`src/rtl/base_ram_ctrl_pkg.sv`:
```
// Shared definitions for the base-RAM controller: SRAM strobe levels,
// base-RAM window bounds and a helper for sizing the wait counter.
package base_ram_ctrl_pkg;

  // SRAM control strobes are active-low.
  localparam logic RAM_ENABLE  = 1'b0;
  localparam logic RAM_DISABLE = 1'b1;

  // Base-RAM window, shared with the MEM-stage address decode.
  localparam logic [31:0] BASE_RAM_LO = 32'h8000_0000;
  localparam logic [31:0] BASE_RAM_HI = 32'h803F_FFFF;

  // Width of a counter able to hold wait_cycles; never narrower than 1 bit.
  function automatic int cnt_width(input int wait_cycles);
    return (wait_cycles < 1) ? 1 : $clog2(wait_cycles + 1);
  endfunction

  // True when a byte address falls inside the base-RAM window.
  function automatic logic in_base_ram(input logic [31:0] addr);
    return (addr >= BASE_RAM_LO) && (addr <= BASE_RAM_HI);
  endfunction

endpackage

```
`src/rtl/base_ram_ctrl_if.sv`:
```
// MEM-stage request bus into the base-RAM controller.
// The MEM stage is the master; the controller is the slave.
interface base_ram_ctrl_if;
  logic        req;    // held until ack
  logic        we;     // 1 = store, 0 = load
  logic [31:0] addr;   // byte address
  logic [31:0] wdata;  // store data
  logic [3:0]  be_n;   // byte enables, active-low
  logic [31:0] rdata;  // load data, valid while ack is high
  logic        ack;    // high in the final cycle of an access

  modport master (output req, we, addr, wdata, be_n, input rdata, ack);
  modport slave  (input req, we, addr, wdata, be_n, output rdata, ack);
endinterface

```
`src/rtl/base_ram_ctrl_sram_wait_cnt.sv`:
```
// Loadable down-counter with a terminal-count flag, used to time SRAM
// strobes. Loading WAIT_CYCLES gives WAIT_CYCLES+1 cycles until tc.
module sram_wait_cnt #(
  parameter int W = 1
) (
  input  logic         clk,
  input  logic         rst,
  input  logic         load,
  input  logic [W-1:0] load_val,
  output logic         tc
);

  localparam logic [W-1:0] ONE = W'(1);

  logic [W-1:0] cnt_reg;
  logic [W-1:0] cnt_next;

  // Load takes priority; otherwise count down and stick at zero.
  always_comb begin
    cnt_next = cnt_reg;
    if (load) begin
      cnt_next = load_val;
    end else if (cnt_reg != '0) begin
      cnt_next = cnt_reg - ONE;
    end
  end

  // Counter register.
  always_ff @(posedge clk) begin
    if (rst) begin
      cnt_reg <= '0;
    end else begin
      cnt_reg <= cnt_next;
    end
  end

  assign tc = (cnt_reg == '0);

endmodule

```
`src/rtl/base_ram_ctrl.sv`:
```
// Base-RAM port controller: turns PC-stage fetches and MEM-stage
// loads/stores into timed SRAM cycles, data accesses taking priority
// at access boundaries.
module base_ram_ctrl
  import base_ram_ctrl_pkg::*;
#(
  parameter int WAIT_CYCLES = 1
) (
  input  logic                 clk,
  input  logic                 rst,
  // PC stage / IF-ID
  input  logic [31:0]          if_pc_i,
  input  logic                 if_ce_n_i,
  output logic [31:0]          inst_o,
  output logic [31:0]          inst_pc_o,
  output logic                 inst_valid_o,
  output logic                 if_stallreq_o,
  // MEM stage
  base_ram_ctrl_if.slave       mem,
  // SRAM pins
  output logic [19:0]          ram_addr_o,
  output logic [3:0]           ram_be_n_o,
  output logic                 ram_ce_n_o,
  output logic                 ram_oe_n_o,
  output logic                 ram_we_n_o,
  output logic [31:0]          ram_wdata_o,
  output logic                 ram_data_oe_o,
  input  logic [31:0]          ram_rdata_i
);

  localparam int              CNT_W    = cnt_width(WAIT_CYCLES);
  localparam logic [CNT_W-1:0] CNT_LOAD = CNT_W'(WAIT_CYCLES);

  typedef enum logic [2:0] {
    ST_IDLE,
    ST_FETCH,
    ST_DREAD,
    ST_WSETUP,
    ST_WPULSE,
    ST_WHOLD
  } state_t;

  state_t state_reg, state_next;

  logic        cnt_load;
  logic        cnt_tc;
  logic        capture;
  logic [31:0] inst_reg;
  logic [31:0] inst_pc_reg;
  logic        inst_valid_reg;

  // Wait counter is reloaded on every state entry (including a
  // back-to-back fetch re-entering FETCH).
  sram_wait_cnt #(.W(CNT_W)) u_wait_cnt (
    .clk      (clk),
    .rst      (rst),
    .load     (cnt_load),
    .load_val (CNT_LOAD),
    .tc       (cnt_tc)
  );

  // State register.
  always_ff @(posedge clk) begin
    if (rst) begin
      state_reg <= ST_IDLE;
    end else begin
      state_reg <= state_next;
    end
  end

  // Next-state logic; a running fetch finishes before a data request is taken.
  always_comb begin
    state_next = state_reg;
    cnt_load   = 1'b0;
    capture    = 1'b0;
    case (state_reg)
      ST_IDLE: begin
        cnt_load = 1'b1;
        if (mem.req) begin
          state_next = mem.we ? ST_WSETUP : ST_DREAD;
        end else if (!if_ce_n_i) begin
          state_next = ST_FETCH;
        end
      end
      ST_FETCH: begin
        if (if_ce_n_i) begin
          // Fetch withdrawn: abandon it without a valid pulse.
          state_next = ST_IDLE;
          cnt_load   = 1'b1;
        end else if (cnt_tc) begin
          capture  = 1'b1;
          cnt_load = 1'b1;
          if (mem.req) begin
            state_next = mem.we ? ST_WSETUP : ST_DREAD;
          end else begin
            state_next = ST_FETCH;
          end
        end
      end
      ST_DREAD: begin
        if (cnt_tc) begin
          state_next = ST_IDLE;
          cnt_load   = 1'b1;
        end
      end
      ST_WSETUP: begin
        state_next = ST_WPULSE;
        cnt_load   = 1'b1;
      end
      ST_WPULSE: begin
        if (cnt_tc) begin
          state_next = ST_WHOLD;
          cnt_load   = 1'b1;
        end
      end
      ST_WHOLD: begin
        state_next = ST_IDLE;
        cnt_load   = 1'b1;
      end
      default: begin
        state_next = ST_IDLE;
        cnt_load   = 1'b1;
      end
    endcase
  end

  // SRAM strobes and data-bus drive enable, decoded from the state alone.
  always_comb begin
    ram_ce_n_o    = RAM_DISABLE;
    ram_oe_n_o    = RAM_DISABLE;
    ram_we_n_o    = RAM_DISABLE;
    ram_data_oe_o = 1'b0;
    ram_be_n_o    = 4'b0000;
    case (state_reg)
      ST_FETCH, ST_DREAD: begin
        ram_ce_n_o = RAM_ENABLE;
        ram_oe_n_o = RAM_ENABLE;
      end
      ST_WSETUP, ST_WHOLD: begin
        ram_ce_n_o    = RAM_ENABLE;
        ram_data_oe_o = 1'b1;
        ram_be_n_o    = mem.be_n;
      end
      ST_WPULSE: begin
        ram_ce_n_o    = RAM_ENABLE;
        ram_we_n_o    = RAM_ENABLE;
        ram_data_oe_o = 1'b1;
        ram_be_n_o    = mem.be_n;
      end
      default: begin
      end
    endcase
  end

  // Instruction capture register; valid pulses for one cycle per capture.
  always_ff @(posedge clk) begin
    if (rst) begin
      inst_reg       <= '0;
      inst_pc_reg    <= '0;
      inst_valid_reg <= 1'b0;
    end else begin
      inst_valid_reg <= capture;
      if (capture) begin
        inst_reg    <= ram_rdata_i;
        inst_pc_reg <= if_pc_i;
      end
    end
  end

  assign inst_o       = inst_reg;
  assign inst_pc_o    = inst_pc_reg;
  assign inst_valid_o = inst_valid_reg;

  // Stall drops only on the capture edge so the PC advances exactly then.
  assign if_stallreq_o = ~if_ce_n_i & ~((state_reg == ST_FETCH) & cnt_tc);

  assign ram_addr_o  = (state_reg == ST_FETCH) ? if_pc_i[21:2] : mem.addr[21:2];
  assign ram_wdata_o = mem.wdata;

  assign mem.rdata = ram_rdata_i;
  assign mem.ack   = ((state_reg == ST_DREAD) & cnt_tc) | (state_reg == ST_WHOLD);

  // Address bits outside the SRAM word range are intentionally ignored.
  logic unused_bits;
  assign unused_bits = &{1'b0, if_pc_i[31:22], if_pc_i[1:0],
                         mem.addr[31:22], mem.addr[1:0]};

endmodule

```
`src/flat_wrapper.sv`:
```
// flat-port wrapper written by rule: the top's interface ports become plain ports
module base_ram_ctrl_flat import base_ram_ctrl_pkg::*;
#(
  parameter int WAIT_CYCLES = 1
)
  (clk, rst, if_pc_i, if_ce_n_i, inst_o, inst_pc_o, inst_valid_o, if_stallreq_o, ram_addr_o, ram_be_n_o, ram_ce_n_o, ram_oe_n_o, ram_we_n_o, ram_wdata_o, ram_data_oe_o, ram_rdata_i, mem_req, mem_we, mem_addr, mem_wdata, mem_be_n, mem_rdata, mem_ack);
  base_ram_ctrl_if mem_i ();
  input  logic clk;
  input  logic rst;
  input  logic [31:0] if_pc_i;
  input  logic if_ce_n_i;
  output logic [31:0] inst_o;
  output logic [31:0] inst_pc_o;
  output logic inst_valid_o;
  output logic if_stallreq_o;
  output logic [19:0] ram_addr_o;
  output logic [3:0] ram_be_n_o;
  output logic ram_ce_n_o;
  output logic ram_oe_n_o;
  output logic ram_we_n_o;
  output logic [31:0] ram_wdata_o;
  output logic ram_data_oe_o;
  input  logic [31:0] ram_rdata_i;
  input wire logic [$bits(mem_i.req)-1:0] mem_req;
  input wire logic [$bits(mem_i.we)-1:0] mem_we;
  input wire logic [$bits(mem_i.addr)-1:0] mem_addr;
  input wire logic [$bits(mem_i.wdata)-1:0] mem_wdata;
  input wire logic [$bits(mem_i.be_n)-1:0] mem_be_n;
  output wire logic [$bits(mem_i.rdata)-1:0] mem_rdata;
  output wire logic [$bits(mem_i.ack)-1:0] mem_ack;
  assign mem_i.req = mem_req;
  assign mem_i.we = mem_we;
  assign mem_i.addr = mem_addr;
  assign mem_i.wdata = mem_wdata;
  assign mem_i.be_n = mem_be_n;
  assign mem_rdata = mem_i.rdata;
  assign mem_ack = mem_i.ack;
  base_ram_ctrl #(.WAIT_CYCLES(WAIT_CYCLES)) u_core (.clk(clk), .rst(rst), .if_pc_i(if_pc_i), .if_ce_n_i(if_ce_n_i), .inst_o(inst_o), .inst_pc_o(inst_pc_o), .inst_valid_o(inst_valid_o), .if_stallreq_o(if_stallreq_o), .mem(mem_i), .ram_addr_o(ram_addr_o), .ram_be_n_o(ram_be_n_o), .ram_ce_n_o(ram_ce_n_o), .ram_oe_n_o(ram_oe_n_o), .ram_we_n_o(ram_we_n_o), .ram_wdata_o(ram_wdata_o), .ram_data_oe_o(ram_data_oe_o), .ram_rdata_i(ram_rdata_i));
endmodule
```
`config.mk`:
```
export PLATFORM = ihp-sg13g2
export DESIGN_NAME = base_ram_ctrl_flat
export DESIGN_NICKNAME = d
export VERILOG_FILES = /design/src/rtl/base_ram_ctrl_pkg.sv /design/src/rtl/base_ram_ctrl_if.sv /design/src/rtl/base_ram_ctrl_sram_wait_cnt.sv /design/src/rtl/base_ram_ctrl.sv /design/src/flat_wrapper.sv
export SDC_FILE = /design/constraint.sdc
export NUM_CORES = 1
export LEC_CHECK = 0
export BUFFER_PORTS_ARGS = -buffer_cell sg13g2_buf_4
export CELL_PAD_IN_SITES_DETAIL_PLACEMENT = 0
export CELL_PAD_IN_SITES_GLOBAL_PLACEMENT = 1
export CORE_MARGIN = 20
export CORE_UTILIZATION = 29
export DETAILED_ROUTE_END_ITERATION = 6
export PLACE_DENSITY_LB_ADDON = 0.12
export SYNTH_ARGS = -nofsm -noshare
export SYNTH_HDL_FRONTEND = slang
export SYNTH_SLANG_ARGS = --single-unit
```
`constraint.sdc`:
```
create_clock -name clk -period 0.95 [get_ports clk]
set_input_delay 0.19 -clock clk [delete_from_list [all_inputs] [get_ports clk]]
set_output_delay 0.19 -clock clk [all_outputs]
set_load 0.02 [all_outputs]
```
==> impl_results.md, run 1 <==
* Flop pwr share at 43.2%
* Worst path depth at 6
* Register area share after synthesis at a little under half
* DR vias/cell at between 4 and 5
* Worst Hold Launch: if_pc_i[27]
* Share of cells above drive strength 1 at 68.9%
* Vias in the first global route at roughly 3900
* CP Cell Sequence: nor2b_2 -> nor2b_2 -> buf_8 -> buf_16 -> mux2_2 -> buf_4
* Initial antenna violation count at 0
* Crit path time final at ~1400 ps
* Power density relative to cell area at approximately 750 nW/um^2
* Int Pwr at 7.69 mW
* Die extent in y at 197 um
* H-tree levels at 4
* Most common cell after layout, fill and taps aside: buf_4
* Logic pwr share at between 10% and 20%
* FF/Latch Area at 3390 um^2
* Cell Rows at 40
* Final Max Slew Viols at 0
* Die area at just under 40000 um^2
* Nets@finish at approximately 860
* Worst-path maximum fanout at 8
* Die W at just under 200 um
* First-pass GRT wire length at 28700 um
* DR WL Metal4 at around 130 um
* MaxCap Viol Count at 0
* PortBufs at 219
* Synthesis-to-layout area growth at 78.3%
* Max-fanout violation count at 1
* CTS tree: built
* DP Worst Slack at -315 ps
* Inserted Diodes at 0
* HP Class: input port to register
* Outcome: finished, violations left
* Placed cell areas at roughly 11000 um^2
* CTS Buf Count at 17
* Ys Warns at 1
* Failing checks: fanout limit, setup timing
* Clk pwr share at 38.6%
* Clock buffer depth at 2
* GRT Total Usage at 6.68%
* Multi-input gate area at 3080 um^2
* ANT nets after route at 0
* Io pins at 296
* Worst Setup End Kind: output pin
* Final setup fails at 96
* Worst Hold Path EP: u_core.inst_pc_o[27]
* Worst-Skew Late Latency at roughly 300 ps
* Most used cell, CP: nor2b_2
* Grt ovf at 0
* Wirelength per Cell at 27.1 um
* Clock Skews at 3.31 ps
* Fill cells at ~1300
* Starting density of the core at between 30% and 40%
* Worst setup margin at -415 ps
* Metal2 WL at 10700 um
* CP startpoint kind: register
* WHS Path Cells at 3
* R2r endpoint: u_core.state_reg[2]
* Worst-Margin Slew at around 170 ps
* CP Class: register to output pin
* Reg-to-reg startpoint: u_core.state_reg[0]
* DR WL Metal3 at slightly above 9000 um
* Max VDD drop at around 0.012 V
* Max layer used: Metal4
* Buffers & Inverters on Critical Path at 3
* CP max stage delay at 180 ps
* Leak at slightly above 800 nW
* Period utilization at 144%
* Placer Congestion at 0.613
* First-pass DRT Iterations at 4
* Post-CTS Hold Buffers at 0
* Worst hold margin at 57.4 ps
* Initial drt markers at roughly 180
* DR DRC count at 0
* Vias after detailed routing at between 3000 and 4000
* Flops & latches, synth at 69
* Slew HR at about 93%
* Worst-path clk slew at 30 ps
* Sink Count at 69
* Worst EP required at 760 ps
* CP arrival at 1180 ps
* Hold Violations, Final at 0
* DP HPWL at around 16000 um
* Mapped Cells at just over 400
* Top delay family on crit path: buffers and inverters
* Switch Pwr at between 1.5 and 2 mW
* Mapped Avg Cell Area at around 17 um^2
* Synth Cell Area at just over 7000 um^2
* Reg2reg path depth at 13
* CP max stage cell: dfrbpq_2
* RSZ-0062 raised after global routing: yes
* R2R setup slack at -340 ps
* Most used flip-flop cell after synthesis: dfrbpq_1
* Most frequent cells in the layout: 208 x buf_4, 115 x nand2_2, 69 x tiehi, 66 x a21oi_2, 66 x dfrbpq_1
* Largest net degree at the start of global routing at 17
* Core Box Area at 23700 um^2
* Total Wirelength at 19900 um
* Clk root buf: buf_8
* Sw frac at about a fifth
* FMAX at between 0.7 and 0.8 GHz
* # Taps at 0
* Count of different cell masters after synthesis at 26
* Final instance area at approximately 13000 um^2
[synthesized netlist by cell type (all sizes together) (5+ instances only)]
cell type	instances	area [um^2]
mux2	20	363
nor2	5	36.3
dfrbpq	69	3380
o21ai	5	45.4
nand2	131	1170
and2	5	45.4
buf	89	962
nor2b	5	52.6
inv	5	27.2
a21oi	70	962
[metrics by stage]
| stage | power (mW) | cells | setup TNS, ps | utilization, % |
|---|---|---|---|---|
| 4_1_cts | 9.42 | 718 | -13120 | 49.7 |
| 3_5_place_dp | 5.59 | 668 | -7910 | 44.8 |
| 3_3_place_gp | 5.58 | 667 | -4780 | 44.8 |
| 6_report | 9.55 | 733 | -19900 | 53.9 |
| 2_1_floorplan | 4.94 | 483 | -1010 | - |
| 5_1_grt | 9.87 | 733 | -26140 | 53.9 |
[routing by layer]
| metal | track usage [%] | up-vias |
|---|---|---|
| Metal4 | 0.183 | 0 |
| Metal2 | 16.1 | 1530 |
| Metal1 | - | 1892 |
| Metal5 | 0 | - |
| Metal3 | 11.0 | 45 |
[cells by family (layout without fill, tap and decap cells)]
kind of cell	Yosys count	count (layout)	synth area share (%)
mux	20	20	5.07
buf+inv	94	344	13.8
compound gates	77	77	14.4
flops	69	69	47.2
simple gates	154	154	19.4
other cells	1	69	0.101
[power groups by stage]
stage          Sequential [mW]  Clock [mW]  Combinational, mW
3_3_place_gp              4.15           0               1.43
3_5_place_dp              4.15           0               1.44
2_1_floorplan             4.19           0              0.747
6_report                  4.12        3.69               1.74
4_1_cts                   4.12        3.76               1.54
5_1_grt                   4.13        3.89               1.85
[cell type report]
class,count,area share (%)
tie cells,69,3.92
clock buffers,21,6.10
flip-flops and latches,69,26.5
multi-input cells,251,24.1
clock inverters,11,0.469
inverters,5,0.227
repair buffers,307,38.6
[what timing repair did]
item | in CTS | in global routing
hold endpoints to repair | 0 | 0
setup buffers | 20 | 20
gates resized for setup | 36 | 115
pin swaps | 7 | 87
setup endpoints to repair | 91 | 94
[worst register-to-register path: stages, from the launching register on]
cell and delay (ps):
dfrbpq_2 180, buf_2 110, nand3_1 140, buf_1 100, buf_1 60, buf_1 60
buf_1 60, buf_1 60, buf_1 60, buf_1 60, buf_1 60, buf_1 70
buf_1 70, a21oi_2 60
[worst max-delay path by stage]
stage	from	end	slack, ps
4_1_cts	u_core.state_reg[0]	ram_addr_o[19]	-440
3_3_place_gp	u_core.state_reg[0]	ram_addr_o[19]	-130
5_1_grt	u_core.state_reg[0]	ram_addr_o[16]	-480
3_5_place_dp	if_ce_n_i	u_core.inst_pc_o[25]	-310
2_1_floorplan	u_core.state_reg[0]	ram_addr_o[0]	-50
6_report	u_core.state_reg[0]	ram_addr_o[19]	-420
Note: power is estimated with default switching activity, not from simulation.
==> run 2: changes to the inputs <==
SKIP_CTS_REPAIR_TIMING = 1   (was not set)
==> impl_results.md, run 2 (synthesis results as in run 1) <==
* Worst EP required at 760 ps
* Max-fanout violation count at 1
* Most used cell, CP: nor2b_2
* CP arrival at roughly 1200 ps
* Final Max Slew Viols at 0
* Cell count after placement at between 600 and 700
* PortBufs at approximately 220
* Core Box Area at between 20000 and 25000 um^2
* Clock Skews at 3.21 ps
* Metal3 usage at about 11%
* DP HPWL at ~16000 um
* Total Wirelength at roughly 19000 um
* CP max stage delay at 180 ps
* DR WL Metal4 at 110 um
* Leak at ~860 nW
* Worst Setup End Kind: output pin
* Outcome: finished, violations left
* HP Class: input port to register
* Die W at around 200 um
* # Taps at 0
* Die extent in y at ~200 um
* Metal2 WL at between 9000 and 10000 um
* Placed cell areas at approximately 11000 um^2
* Placer Congestion at 0.613
* DR WL Metal3 at about 9000 um
* Io pins at between 200 and 300
* Period utilization at 144%
* Largest net degree at the start of global routing at 17
* Global routing Metal2 resource utilization at approximately 16%
* CP Class: register to output pin
* Failing checks: fanout limit, setup timing
* Grt ovf at 0
* Clock buffer depth at 2
* Core Util, Final at between 40% and 50%
* CP Cell Sequence: nor2b_2 -> nor2b_2 -> buf_8 -> buf_16 -> mux2_2 -> buf_4
* DR vias/cell at around 4.7
* Cell Rows at 40
* Final instance area at 11700 um^2
* Nets@finish at 832
* H-tree levels at 4
* Slew HR at between 90% and 100%
* Worst-Margin Slew at about 170 ps
* Most frequent cells in the layout: 217 x buf_4, 69 x nand2_1, 69 x tiehi, 66 x dfrbpq_1, 62 x nand2_2
* Die area at 38900 um^2
* CTS Buf Count at 17
* Initial drt markers at slightly above 100
* Inserted Diodes at 0
* CTS tree: built
* ANT nets after route at 0
* Worst-Skew Late Latency at around 300 ps
* Routing usage on Metal4 at 0.183%
* GRT Total Usage at under 10%
* Sink Count at between 60 and 70
* RSZ-0062 raised after global routing: yes
* Worst setup margin at -421 ps
* Power density relative to cell area at 796 nW/um^2
* Clk root buf: buf_8
* Final Non-Filler Cells at around 700
* Post-route setup TNS at -12970 ps
* CP max stage cell: dfrbpq_2
* Worst-path clk slew at ~30 ps
* Synthesis-to-layout area growth at 63.2%
* Vias in the first global route at 3800
* Crit path time final at between 1000 and 1500 ps
* First-pass DRT Iterations at 4
* Starting density of the core at 30.3%
* CP startpoint kind: register
* Most crowded layer after global routing: Metal2
* MaxCap Viol Count at 0
* First-pass GRT wire length at between 20000 and 30000 um
* FMAX at between 0.7 and 0.8 GHz
* Final setup fails at ~70
* Wirelength per Cell at 26.9 um
* DR DRC count at 0
* Hold Violations, Final at 0
* Initial antenna violation count at 0
* Vias after detailed routing at 3360
* Worst-path maximum fanout at 8
* Max VDD drop at between 0.01 and 0.015 V
* Share of cells above drive strength 1 at between 60% and 70%
* Most common cell after layout, fill and taps aside: buf_4
[run 2: per-layer routing]
metal / part of all wire, % / vias to the layer above
Metal3: 47 / 36
Metal2: 52 / 1483
Metal1: - / 1841
Metal4: 0.58 / 0
Metal5: 0 / -
[run 2: metrics by stage]
stage	power [mW]	hold slack (ps)	setup WS, ps
floorplan	4.94	288	-53.0
global route	9.62	30.5	-495
CTS	9.32	33.4	-470
finish	9.30	52.3	-421
detailed placement	5.59	296	-315
global placement	5.58	291	-127
[run 2: worst max-delay path: cells and delay by family, from the launching register on]
family / cells / cell delay (ps)
buf+inv: 3 / 290
simple gates: 2 / 240
flops: 1 / 180
mux: 1 / 170
[run 2: final timing paths]
check | cells past startpoint | start | slack [ps] | endpoint
setup / recovery | 6 | u_core.state_reg[0] | -420 | ram_addr_o[19]
hold / removal | 3 | if_pc_i[27] | 50 | u_core.inst_pc_o[27]
setup reg to reg | 8 | u_core.state_reg[0] | -90 | u_core.inst_o[20]
hold reg to reg | 2 | u_core.inst_o[21] | 300 | u_core.inst_o[21]
[run 2: power by group]
group	internal [mW]	total (mW)	switching (mW)
registers	4.08	4.11	0.0383
clock network	2.60	3.68	1.08
logic	0.836	1.50	0.669
total	7.51	9.30	1.78
[run 2: cell type report]
cell class | count | area, um^2
fill | 1378 | 12000
timing repair buffer | 282 | 4090
sequential | 69 | 3390
multi-input combinational | 251 | 2840
clock buffer | 21 | 778
tie | 69 | 501
clock inverter | 11 | 59.9
inverter | 5 | 27.2
